<file path="config.mk">
export PLATFORM = ihp-sg13g2
export DESIGN_NAME = alu_core
export DESIGN_NICKNAME = d
export VERILOG_FILES = /design/src/rtl/alu_core.sv
export SDC_FILE = /design/constraint.sdc
export NUM_CORES = 1
export LEC_CHECK = 0
export ABC_AREA = 1
export BUFFER_PORTS_ARGS = -buffer_cell sg13g2_buf_2
export CAP_MARGIN = 20
export CORE_MARGIN = 18
export CORE_UTILIZATION = 45
export DETAILED_ROUTE_END_ITERATION = 7
export PLACE_DENSITY = 0.65
export SLEW_MARGIN = 10
export SYNTH_ARGS = -nofsm -noshare
export SYNTH_HDL_FRONTEND = slang
export SYNTH_SLANG_ARGS = --single-unit
</file>
<file path="constraint.sdc">
create_clock -name clk -period 1.6 [get_ports clk]
set_input_delay 0.16 -clock clk [delete_from_list [all_inputs] [get_ports clk]]
set_output_delay 0.16 -clock clk [all_outputs]
set_load 0.01 [all_outputs]
</file>
<file path="src/rtl/alu_core.sv">
// alu_core: N-bit integer ALU for the execute stage; result and flags are registered
// (one-cycle latency, a new operation may issue every cycle).
// Ports:
//   clk, rst      rising-edge clock, synchronous active-high reset
//   a, b          operands; b is also the unsigned shift/rotate amount
//   op            7-bit opcode (0..13 defined, others yield zero)
//   cin           carry/borrow in, used by ADC and SBC only
//   out           registered result
//   cout          registered carry (ADD/ADC) or borrow (SUB/SBC)
//   overflow      registered two's-complement overflow
//   sign, zero    registered out[N-1] and (out == 0)
module alu_core #(
    parameter int unsigned N = 8
) (
    input  logic         clk,
    input  logic         rst,
    input  logic [N-1:0] a,
    input  logic [N-1:0] b,
    input  logic [6:0]   op,
    input  logic         cin,
    output logic [N-1:0] out,
    output logic         cout,
    output logic         overflow,
    output logic         sign,
    output logic         zero
);

    // Shift amounts are handled at least 32 bits wide so N itself is representable.
    localparam int unsigned BW = (N > 32) ? N : 32;

    localparam logic [6:0] OP_ADD   = 7'd0;
    localparam logic [6:0] OP_ADC   = 7'd1;
    localparam logic [6:0] OP_SUB   = 7'd2;
    localparam logic [6:0] OP_SBC   = 7'd3;
    localparam logic [6:0] OP_AND   = 7'd4;
    localparam logic [6:0] OP_OR    = 7'd5;
    localparam logic [6:0] OP_XOR   = 7'd6;
    localparam logic [6:0] OP_NOT   = 7'd7;
    localparam logic [6:0] OP_LSL   = 7'd8;
    localparam logic [6:0] OP_LSR   = 7'd9;
    localparam logic [6:0] OP_ASR   = 7'd10;
    localparam logic [6:0] OP_ROL   = 7'd11;
    localparam logic [6:0] OP_ROR   = 7'd12;
    localparam logic [6:0] OP_PASSB = 7'd13;

    logic [N-1:0] out_q, out_d;
    logic         cout_q, cout_d;
    logic         overflow_q, overflow_d;
    logic         sign_q, sign_d;
    logic         zero_q, zero_d;

    logic         cin_eff;
    logic [N:0]   sum;
    logic [N:0]   diff;
    logic [BW-1:0] b_ext;
    logic [BW-1:0] rot_amt;

    // Result and flag computation for the operation presented this cycle.
    always_comb begin
        out_d      = '0;
        cout_d     = 1'b0;
        overflow_d = 1'b0;

        cin_eff = ((op == OP_ADC) || (op == OP_SBC)) ? cin : 1'b0;
        // Extra top bit carries out of the add and signals borrow on the subtract.
        sum     = {1'b0, a} + {1'b0, b} + (N+1)'(cin_eff);
        diff    = {1'b0, a} - {1'b0, b} - (N+1)'(cin_eff);
        b_ext   = BW'(b);
        rot_amt = b_ext % BW'(N);

        case (op)
            OP_ADD, OP_ADC: begin
                out_d      = sum[N-1:0];
                cout_d     = sum[N];
                overflow_d = (a[N-1] == b[N-1]) && (sum[N-1] != a[N-1]);
            end
            OP_SUB, OP_SBC: begin
                out_d      = diff[N-1:0];
                cout_d     = diff[N];
                overflow_d = (a[N-1] != b[N-1]) && (diff[N-1] != a[N-1]);
            end
            OP_AND:   out_d = a & b;
            OP_OR:    out_d = a | b;
            OP_XOR:   out_d = a ^ b;
            OP_NOT:   out_d = ~a;
            // Shift counts of N or more fall out naturally: zeros, or sign fill for ASR.
            OP_LSL:   out_d = a << b_ext;
            OP_LSR:   out_d = a >> b_ext;
            OP_ASR:   out_d = N'($signed(a) >>> b_ext);
            // A zero rotate shifts the complementary term by N, which yields zero.
            OP_ROL:   out_d = (a << rot_amt) | (a >> (BW'(N) - rot_amt));
            OP_ROR:   out_d = (a >> rot_amt) | (a << (BW'(N) - rot_amt));
            OP_PASSB: out_d = b;
            default: begin
                out_d      = '0;
                cout_d     = 1'b0;
                overflow_d = 1'b0;
            end
        endcase

        sign_d = out_d[N-1];
        zero_d = (out_d == '0);
    end

    // Output registers with synchronous reset.
    always_ff @(posedge clk) begin
        if (rst) begin
            out_q      <= '0;
            cout_q     <= 1'b0;
            overflow_q <= 1'b0;
            sign_q     <= 1'b0;
            zero_q     <= 1'b0;
        end else begin
            out_q      <= out_d;
            cout_q     <= cout_d;
            overflow_q <= overflow_d;
            sign_q     <= sign_d;
            zero_q     <= zero_d;
        end
    end

    assign out      = out_q;
    assign cout     = cout_q;
    assign overflow = overflow_q;
    assign sign     = sign_q;
    assign zero     = zero_q;

endmodule

</file>
==> impl_results.rst, run 1 <==
.. list-table::
   :header-rows: 1

   * - Metric
     - Value
   * - TritonCTS clock tree
     - built
   * - Congestion Overflow GR
     - 0
   * - Starting Density
     - 0.4653
   * - Count of input and output buffers
     - 37
   * - Register bit count reported by yosys
     - 11
   * - RSZ-0062 raised after global routing
     - yes
   * - Maximum number of pins on one net before global-route repair
     - 9
   * - Count of final hold-check violations
     - 0
   * - Count of placed standard cells in the final layout, fillers left out
     - 740
   * - Violation count after the first detailed-routing iteration
     - 379
   * - Max VDD drop
     - 2.779 mV
   * - Critical Path End Type
     - flop
   * - Required time of the critical path
     - between 1.5 and 2 ns
   * - Number of iterations in the first detailed-routing pass
     - 5
   * - Final Instance Area
     - 6619 µm²
   * - Root Buffer Master
     - sg13g2_buf_4
   * - Crit path DAT
     - ~1.7 ns
   * - Synthesized area
     - roughly 5000 µm²
   * - Measured slew at the worst slew-check pin
     - between 0.2 and 0.3 ns
   * - TAP cells
     - 0
   * - Vias after detailed routing
     - between 4000 and 5000
   * - Area growth from synthesis to layout
     - 33.19%
   * - Count of unresolved DRC violations after routing
     - 0
   * - Run status
     - finished, violations left
   * - Nature of the critical path startpoint
     - input pin
   * - Worst Setup Path Type
     - in2reg
   * - Number of buffers and inverters on the critical path
     - 3
   * - Worst-case setup slack after placement
     - -0.2254 ns
   * - Via/cell ratio
     - 5.753
   * - I/O Pins
     - 38
   * - Cell Area, Placed
     - roughly 6300 µm²
   * - Leak pwr
     - around 280 nW
   * - Cell type with the largest total area after synthesis
     - sg13g2_nand2_1
   * - Die height
     - 141.1 µm
   * - Area of the placeable core
     - between 10000 and 15000 µm²
   * - CTS sink cnt
     - 11
   * - Netlist cell types
     - 31
   * - Synth Area per Inst
     - between 9 and 10 µm²
   * - Crit path time final
     - between 1.5 and 2 ns
   * - Synth top area cells
     - sg13g2_nand2_1 (20%), sg13g2_nand3_1 (13%), sg13g2_dfrbpq_1 (11%)
   * - Horizontal die dimension
     - between 100 and 150 µm
   * - Maximum fanout count along the critical path
     - 4
   * - Detailed-route wire length
     - approximately 16000 µm
   * - Standard-cell rows
     - 27
   * - Ordered list of cells on the worst path
     - buf_8 > nor3_2 > buf_1 > nand2_2 > inv_2 > nand3_1 > nand2_2 > nand2_2 > nand3_1 > nand3_1 > nand2_2 > nand2_2 > nand2b_2 > nand2b_2 > nand2_2 > nand2b_2 > nand2_2 > nand3_1 > a21oi_1
   * - Violated checks
     - negative setup slack
   * - Net count of the finished layout
     - around 770
   * - Kind of cell adding the most delay to the critical path
     - simple AND/OR/NAND/NOR gates
   * - Initial antenna violation count
     - 0
   * - Pins over their fanout limit
     - 0
   * - Area of the die
     - ~20000 µm²
   * - Dpl cells
     - between 700 and 800
   * - Clk slew on worst S/H paths
     - 0.04 ns
   * - Slew margin rel.
     - 0.8875
   * - Detail Route Antenna Nets
     - 0
   * - Dominant cell type by count on the critical path
     - sg13g2_nand2_2
   * - Synth top area share
     - 0.2045
   * - Gr usage total
     - 0.1052
   * - Number of max-capacitance violations reported
     - 0
   * - Filler cells
     - between 600 and 700
   * - Max Fclk
     - about 600 MHz
   * - Wire length per cell
     - ~21 µm
   * - Ratio of cells with drive above 1 in the final layout
     - 0.1419
   * - Max stage delay on crit path
     - approximately 0.17 ns
   * - First-pass GRT wire length
     - between 20000 and 25000 µm
   * - Final Max Tran Viols
     - 0
   * - Period utilisation layout
     - 1.038
   * - Worst setup margin
     - -0.06006 ns
   * - CTS Buffer Depth
     - 2
   * - Synth warn
     - 1
   * - Setup violation total in the final timing report
     - 7
   * - Level count of the clock H-tree
     - 1
   * - Placed wire-length estimate after detailed placement
     - around 13000 µm
   * - Antenna cell count
     - 0
   * - Critical Path Slowest Stage Cell
     - sg13g2_nand3_1
   * - PwrDens
     - about 150 nW/µm²
   * - Inserted Clock Buffers
     - 3
   * - Sequential area share after synthesis
     - 0.1084
   * - Gate count after technology mapping
     - around 540
   * - Number of global-route vias before repair
     - just under 4000
   * - Final estimated routing congestion in global placement
     - between 0.5 and 0.6
   * - Kind of path behind the tightest hold check
     - in2reg
[Yosys cell counts]
library cell     number
sg13g2_nand2b_2       4
sg13g2_nor4_1         2
sg13g2_inv_1         54
sg13g2_nor3_1         6
sg13g2_a22oi_1       10
sg13g2_nand2_2       12
sg13g2_nand2_1      140
sg13g2_and2_1         5
sg13g2_nand2b_1      15
sg13g2_nand3b_1       2
sg13g2_a21oi_1       49
sg13g2_inv_2          3
sg13g2_nor2_2         3
sg13g2_dfrbpq_1      11
sg13g2_a21o_1         3
sg13g2_o21ai_1       40
sg13g2_nor3_2         2
sg13g2_xnor2_1        7
sg13g2_buf_8          1
sg13g2_nand4_1        2
sg13g2_buf_4          5
sg13g2_and3_1         2
sg13g2_nor2_1        65
sg13g2_inv_4          1
sg13g2_tiehi          1
sg13g2_nand3_1       70
sg13g2_buf_2          4
sg13g2_buf_1         11
sg13g2_a21oi_2        2
sg13g2_nor2b_1        7
sg13g2_a221oi_1       2
[registers in the layout, summed over array words and instances, names as in the netlist]
register  flops
cout          1
out           8
overflow      1
zero          1
[per-stage QoR]
stage | setup TNS [ns] | total power, W | utilization | hold slack (ns)
5_1_grt | -0.9900 | 0.001092 | 0.6198 | 0.1796
3_3_place_gp | -0.8039 | 0.0008482 | 0.5904 | 0.3546
3_5_place_dp | -1.193 | 0.0008609 | 0.5904 | 0.3528
6_report | -0.2009 | 0.001021 | 0.6198 | 0.1675
4_1_cts | 0 | 0.0009954 | 0.5974 | 0.1690
2_1_floorplan | 0 | 0.0006731 | - | 0.3273
[area by class of cell]
cell class | instances | area, µm² | area share
Clock buffer | 3 | 43.55 | 0.006579
Clock inverter | 1 | 5.443 | 0.0008224
Inverter | 58 | 328.4 | 0.04962
Multi-Input combinational cell | 450 | 3946 | 0.5962
Sequential cell | 11 | 538.9 | 0.08141
Tie cell | 11 | 79.83 | 0.01206
Timing Repair Buffer | 206 | 1677 | 0.2533
[cell families (layout without fill, tap and decap cells)]
family	Yosys count	count (layout)	synth area share
and+or+nand+nor	337	337	0.5575
AOI/OAI and AO/OA	106	106	0.2037
buffers and inverters	79	268	0.1084
DFF	11	11	0.1084
xor gates and xnor gates	7	7	0.02045
other	1	11	0.001460
[final timing paths]
| path | start | endpoint | slack [ns] | cells past startpoint |
|---|---|---|---|---|
| worst max-delay path | op[5] | out[7] | -0.06 | 19 |
| worst min-delay path | rst | out[0] | 0.17 | 2 |
[routing by layer]
metal	track usage	vias to the layer above	routed length, µm
Metal1	-	2165	-
Metal2	0.2543	1879	7341
Metal3	0.1686	207	6848
Metal4	0.008485	6	1360
Metal5	0.0003638	-	33
[cell usage in the layout, fill, tap and decap left out, types with 5 or more instances in the layout]
cell / n
sg13g2_a21oi_1: 47
sg13g2_a22oi_1: 10
sg13g2_and2_1: 5
sg13g2_buf_1: 147
sg13g2_buf_2: 52
sg13g2_buf_4: 6
sg13g2_dfrbpq_1: 11
sg13g2_inv_1: 54
sg13g2_nand2_1: 134
sg13g2_nand2_2: 18
sg13g2_nand2b_1: 15
sg13g2_nand3_1: 70
sg13g2_nor2_1: 60
sg13g2_nor2_2: 8
sg13g2_nor2b_1: 6
sg13g2_nor3_1: 5
sg13g2_o21ai_1: 40
sg13g2_tiehi: 11
sg13g2_xnor2_1: 7
[what timing repair did]
| action | CTS | global route |
|---|---|---|
| endpoints found under the setup margin | 2 | 9 |
| gates cloned | 0 | 0 |
| setup buffers | 1 | 19 |
| pin swaps | 1 | 14 |
| hold buffers | 0 | 0 |
| gates resized for setup | 4 | 20 |
[power breakdown]
part	switching, W	internal (W)
clock network	0.0000570	0.0000707
registers	0.00000127	0.000382
logic	0.000309	0.000201
No activity file was read; power rests on OpenSTA's default activity.
==> inputs of run 2 (changes only) <==
CTS_BUF_LIST = sg13g2_buf_8   (was not set)
MAX_ROUTING_LAYER = Metal4   (was not set)
==> run 2 against run 1 <==
  * The run still ends with negative setup slack unresolved
  * Die area is the same
  * Routed wire length grew 4.7%
  * Global-route usage rose by 4.3 points
  * Hold slack better by 0.073 ns
==> impl_results.rst, run 2 (same netlist as run 1, synthesis figures left out) <==
.. list-table::
   :header-rows: 1

   * - Metric
     - Value
   * - Run status
     - finished, violations left
   * - Violated checks
     - negative setup slack
   * - Crit path DAT
     - around 1.7 ns
   * - Slew margin rel.
     - 0.8852
   * - Number of iterations in the first detailed-routing pass
     - 5
   * - Dominant cell type by count on the critical path
     - sg13g2_buf_1
   * - TAP cells
     - 0
   * - Number of max-capacitance violations reported
     - 0
   * - Combined area of the multi-input logic cells
     - 4075 µm²
   * - Area growth from synthesis to layout
     - 40.23%
   * - Setup violation total in the final timing report
     - 5
   * - Root Buffer Master
     - sg13g2_buf_8
   * - Max VDD drop
     - about 2.3 mV
   * - Area of the die
     - between 15000 and 20000 µm²
   * - Level count of the clock H-tree
     - 1
   * - Critical Path End Type
     - flop
   * - Inserted Clock Buffers
     - 3
   * - Antenna cell count
     - 0
   * - Pins over their fanout limit
     - 0
   * - Detail Route Antenna Nets
     - 0
   * - Vias after detailed routing
     - approximately 4400
   * - Maximum fanout count along the critical path
     - 4
   * - Congestion Overflow GR
     - 0
   * - Period utilisation layout
     - 1.026
   * - Detailed-route wire length
     - roughly 16000 µm
   * - Net count of the finished layout
     - between 700 and 800
   * - Clk slew on worst S/H paths
     - roughly 0.03 ns
   * - Commonest cells after routing, fill and taps aside
     - sg13g2_buf_1 (149), sg13g2_nand2_1 (118), sg13g2_nand3_1 (70)
   * - Critical Path Slowest Stage Cell
     - sg13g2_nor3_2
   * - Horizontal die dimension
     - between 100 and 150 µm
   * - CTS sink cnt
     - 11
   * - Maximum number of pins on one net before global-route repair
     - 9
   * - Starting Density
     - 0.4653
   * - PwrDens
     - between 150 and 200 nW/µm²
   * - Max stage delay on crit path
     - 0.16 ns
   * - Ratio of cells with drive above 1 in the final layout
     - 0.2011
   * - Ordered list of cells on the worst path
     - buf_16 > nor3_2 > nand2_2 > buf_1 > buf_1 > buf_1 > buf_1 > buf_1 > buf_1 > nor2_1 > nand2_1 > o21ai_1 > nor2_2 > nand2_2 > nor2_2 > nand2_2 > nor2_2 > nand2_2 > nor2_2 > nand4_1 > nor2_1
   * - Initial antenna violation count
     - 0
   * - RSZ-0062 raised after global routing
     - yes
   * - Largest register FFs
     - 8
   * - Nature of the critical path startpoint
     - input pin
   * - Violation count after the first detailed-routing iteration
     - approximately 420
   * - TritonCTS clock tree
     - built
   * - Accumulated negative setup slack
     - -0.1007 ns
   * - CTS Buffer Depth
     - 2
   * - Count of input and output buffers
     - 37
   * - Count of final hold-check violations
     - 0
   * - Crit path time final
     - approximately 1.6 ns
   * - Placed wire-length estimate after detailed placement
     - between 10000 and 15000 µm
   * - Finished Core Util
     - 0.6526
   * - Number of global-route vias before repair
     - about 4000
   * - First-pass GRT wire length
     - roughly 24000 µm
   * - Wire length per cell
     - around 22 µm
   * - Worst-case setup slack after placement
     - -0.2254 ns
   * - Quantity of hold-fixing buffers added after cts
     - 0
   * - I/O Pins
     - 38
   * - Filler cells
     - 627
   * - Area of all sequential standard cells
     - roughly 540 µm²
   * - Via/cell ratio
     - slightly below 6
   * - Count of unresolved DRC violations after routing
     - 0
   * - Kind of path behind the tightest hold check
     - in2reg
   * - Standard-cell rows
     - 27
   * - Max Fclk
     - slightly above 600 MHz
   * - Final Max Tran Viols
     - 0
   * - Final estimated routing congestion in global placement
     - about 0.73
   * - Measured slew at the worst slew-check pin
     - around 0.29 ns
   * - Leak pwr
     - about 270 nW
   * - Worst Setup Path Type
     - in2reg
   * - Most frequent standard cell in the layout excluding fill and tap cells
     - sg13g2_buf_1
   * - Die height
     - about 140 µm
   * - Area of the placeable core
     - ~11000 µm²
   * - Gr usage total
     - 0.1483
   * - Worst setup margin
     - -0.04179 ns
   * - Required time of the critical path
     - ~1.6 ns
-- run 2: layer usage --
| layer | track usage | routed length (µm) | share of wire | vias up |
|---|---|---|---|---|
| Metal5 | - | 0 | 0 | - |
| Metal1 | - | - | - | 2186 |
| Metal3 | 0.1679 | 7039 | 0.43 | 287 |
| Metal2 | 0.2642 | 7701 | 0.47 | 1942 |
| Metal4 | 0.006599 | 1569 | 0.096 | 0 |
-- run 2: worst max-delay path, delay by kind of cell --
family / cells / cell delay, ns
buffers and inverters: 7 / 0.46
AOI/OAI and AO/OA: 1 / 0.15
and+or+nand+nor: 13 / 0.90
-- run 2: metrics by stage --
step                      total power, W  cell area (µm²)  hold slack, ns  cells
after floorplan                0.0006731             5042          0.3273    551
after global placement         0.0008482             6305          0.3546    716
after detailed placement       0.0008609             6305          0.3528    716
after CTS                       0.001089             6550          0.2172    733
after global routing            0.001206             6969          0.2535    751
final                           0.001137             6969          0.2405    751
-- run 2: where the power goes --
part	internal, W	switching (W)	total, W
Sequential	0.000383	0.00000134	0.000385
Clock	0.000140	0.0000666	0.000207
Combinational	0.000219	0.000327	0.000546
-- run 2: what timing repair did --
action | in CTS | in global routing
pin swaps | 8 | 42
resized for setup | 14 | 58
gates cloned | 0 | 0
setup endpoints to repair | 6 | 10
hold endpoints to repair | 0 | 0
setup buffers | 13 | 20
-- run 2: worst paths after layout --
kind / startpoint / end / slack (ns) / cells after the start
hold / removal: rst / out[5] / 0.24 / 2
setup / recovery: op[6] / zero / -0.04 / 21
-- run 2: layout make-up --
type	count	area share
clock buffers	3	0.01015
clock inverters	1	0.0007810
inverters	58	0.04842
multi-input cells	450	0.5847
flip-flops and latches	11	0.07732
tie cells	11	0.01146
repair buffers	217	0.2671
==> inputs of run 3 (changes only) <==
CORE_ASPECT_RATIO = 0.75   (was not set)
==> run 3 against run 2 <==
  * The run still ends with negative setup slack unresolved
  * Non-clock buffer count increased by 21
  * Fmax is 3.3% lower
  * First-iteration DRC count fell by 13%
  * Worst setup slack lost 0.056 ns
  * Via count is 2.3% higher
  * Critical path depth stayed put
  * Core utilization rose by 2.2 points
  * Hold slack worse by 0.024 ns
  * Final area grew 1.8%
  * Global-route usage is 0.71 points higher
==> impl_results.rst, run 3 (same netlist as run 1, synthesis figures left out) <==
.. list-table::
   :header-rows: 1

   * - Metric
     - Value
   * - Accumulated negative setup slack
     - -0.1741 ns
   * - Critical Path Slowest Stage Cell
     - sg13g2_o21ai_1
   * - Ratio of cells with drive above 1 in the final layout
     - 0.1723
   * - Vias after detailed routing
     - 4515
   * - Setup violation total in the final timing report
     - 5
   * - Maximum fanout count along the critical path
     - 6
   * - CTS Buffer Depth
     - 2
   * - Most frequent standard cell in the layout excluding fill and tap cells
     - sg13g2_buf_1
   * - Count of unresolved DRC violations after routing
     - 0
   * - Ordered list of cells on the worst path
     - buf_8 > buf_8 > buf_2 > inv_4 > nand2_2 > nand2_2 > o21ai_1 > buf_1 > nor2_2 > nor3_2 > nand2b_1 > nand2_1 > nand2_2 > nand2_2 > nor2_1 > nand2_1 > nor2_2 > nand2_1 > nor2_1 > nand4_1 > nor2_1
   * - Gr usage total
     - 0.1554
   * - Placed wire-length estimate after detailed placement
     - 14020 µm
   * - I/O Pins
     - 38
   * - Period utilisation layout
     - 1.061
   * - Final estimated routing congestion in global placement
     - around 0.75
   * - Inserted Clock Buffers
     - 3
   * - Via/cell ratio
     - between 5 and 6
   * - Nature of the critical path startpoint
     - input pin
   * - Area of the placeable core
     - between 10000 and 15000 µm²
   * - Standard-cell rows
     - 23
   * - Run status
     - finished, violations left
   * - Wire length per cell
     - about 22 µm
   * - Worst Setup Path Type
     - in2reg
   * - Seq pwr share
     - 0.332
   * - Max stage delay on crit path
     - 0.18 ns
   * - RSZ-0062 raised after global routing
     - yes
   * - Horizontal die dimension
     - between 150 and 200 µm
   * - Net count of the finished layout
     - approximately 800
   * - Die height
     - 127.0 µm
   * - Maximum number of pins on one net before global-route repair
     - 9
   * - Worst setup margin
     - -0.09790 ns
   * - CTS sink cnt
     - 11
   * - Dominant cell type by count on the critical path
     - sg13g2_nand2_2
   * - Area growth from synthesis to layout
     - 42.79%
   * - Final Max Tran Viols
     - 0
   * - Number of buffers and inverters on the critical path
     - 5
   * - Logic pwr share
     - 0.490
   * - Violation count after the first detailed-routing iteration
     - between 300 and 400
   * - Crit path time final
     - approximately 1.7 ns
   * - TritonCTS clock tree
     - built
   * - Starting Density
     - 0.4726
   * - Violated checks
     - negative setup slack
   * - Int Pwr
     - 0.0007565 W
   * - Antenna cell count
     - 0
   * - Number of global-route vias before repair
     - approximately 4400
   * - Leak pwr
     - ~250 nW
   * - Crit path DAT
     - 1.70 ns
   * - Count of input and output buffers
     - 37
   * - Largest register FFs
     - 8
   * - Number of iterations in the first detailed-routing pass
     - 5
   * - Max Fclk
     - between 500 and 600 MHz
   * - Pins over their fanout limit
     - 0
   * - First-pass GRT wire length
     - 26020 µm
   * - PnR Total Power
     - about 0.0012 W
   * - Clock share of power
     - 0.178
   * - Number of max-capacitance violations reported
     - 0
   * - Required time of the critical path
     - 1.60 ns
   * - Commonest cells after routing, fill and taps aside
     - sg13g2_buf_1 (169), sg13g2_nand2_1 (125), sg13g2_nand3_1 (70)
   * - Critical Path End Type
     - flop
   * - Max VDD drop
     - approximately 5.5 mV
   * - PwrDens
     - roughly 160 nW/µm²
   * - Net switching fraction of the power
     - 0.3469
   * - Level count of the clock H-tree
     - 1
   * - Detail Route Antenna Nets
     - 0
   * - Net switching power of the design
     - between 0.0004 and 0.0005 W
   * - Kind of path behind the tightest hold check
     - in2reg
   * - Congestion Overflow GR
     - 0
   * - Slew margin rel.
     - 0.9028
   * - Clk slew on worst S/H paths
     - around 0.03 ns
   * - Root Buffer Master
     - sg13g2_buf_8
   * - TAP cells
     - 0
   * - Initial antenna violation count
     - 0
   * - Area of the die
     - around 20000 µm²
   * - Kind of cell adding the most delay to the critical path
     - simple AND/OR/NAND/NOR gates
   * - Detailed-route wire length
     - approximately 17000 µm
   * - Count of final hold-check violations
     - 0
   * - Measured slew at the worst slew-check pin
     - ~0.24 ns
[run 3: cell types whose count changed in the layout (fill, tap and decap cells not counted), sizes merged]
cell,change
buf,+21
[run 3: worst paths after layout]
path | endpoint | slack [ns] | from | cells past startpoint
max | zero | -0.1 | b[0] | 21
min | out[7] | 0.22 | rst | 2
[run 3: power groups by stage]
stage	clock network, W	logic [W]	registers (W)
floorplan	0	0.000284	0.000390
global placement	0	0.000491	0.000388
detailed placement	0	0.000501	0.000388
CTS	0.000214	0.000514	0.000384
global route	0.000228	0.000616	0.000384
finish	0.000207	0.000568	0.000384
[run 3: final cells by class]
class / count / area [µm²]
Multi-Input combinational cell: 450 / 4030
Clock buffer: 3 / 70.76
Sequential cell: 11 / 538.9
Timing Repair Buffer: 238 / 2043
Inverter: 58 / 328.4
Tie cell: 11 / 79.83
Fill cell: 624 / 3420
Clock inverter: 1 / 5.443
[run 3: timing repair]
action                                 CTS  global route
setup endpoints to repair                5            11
pin swaps                               12            27
hold buffers                             0             0
endpoints found under the hold margin    0             0
setup buffers                            4            17
resized for setup                       15            32
[run 3: metrics by stage]
step             util  instances  setup slack, ns  hold slack, ns  area [µm²]
3_5_place_dp   0.6280        747          -0.2549          0.3533        6604
5_1_grt        0.6748        772          -0.1747          0.2310        7096
3_3_place_gp   0.6280        747          -0.2573          0.3532        6604
6_report       0.6748        772         -0.09790          0.2168        7096
2_1_floorplan       -        551           0.1340          0.3273        5042
4_1_cts        0.6458        755         -0.02450          0.2154        6791
[run 3: routing by layer]
| layer | wire length [µm] | global-route usage | up-vias |
|---|---|---|---|
| Metal5 | 0 | - | - |
| Metal4 | 1515 | 0.01195 | 0 |
| Metal3 | 8469 | 0.2086 | 290 |
| Metal2 | 6912 | 0.2302 | 1994 |
| Metal1 | - | - | 2231 |
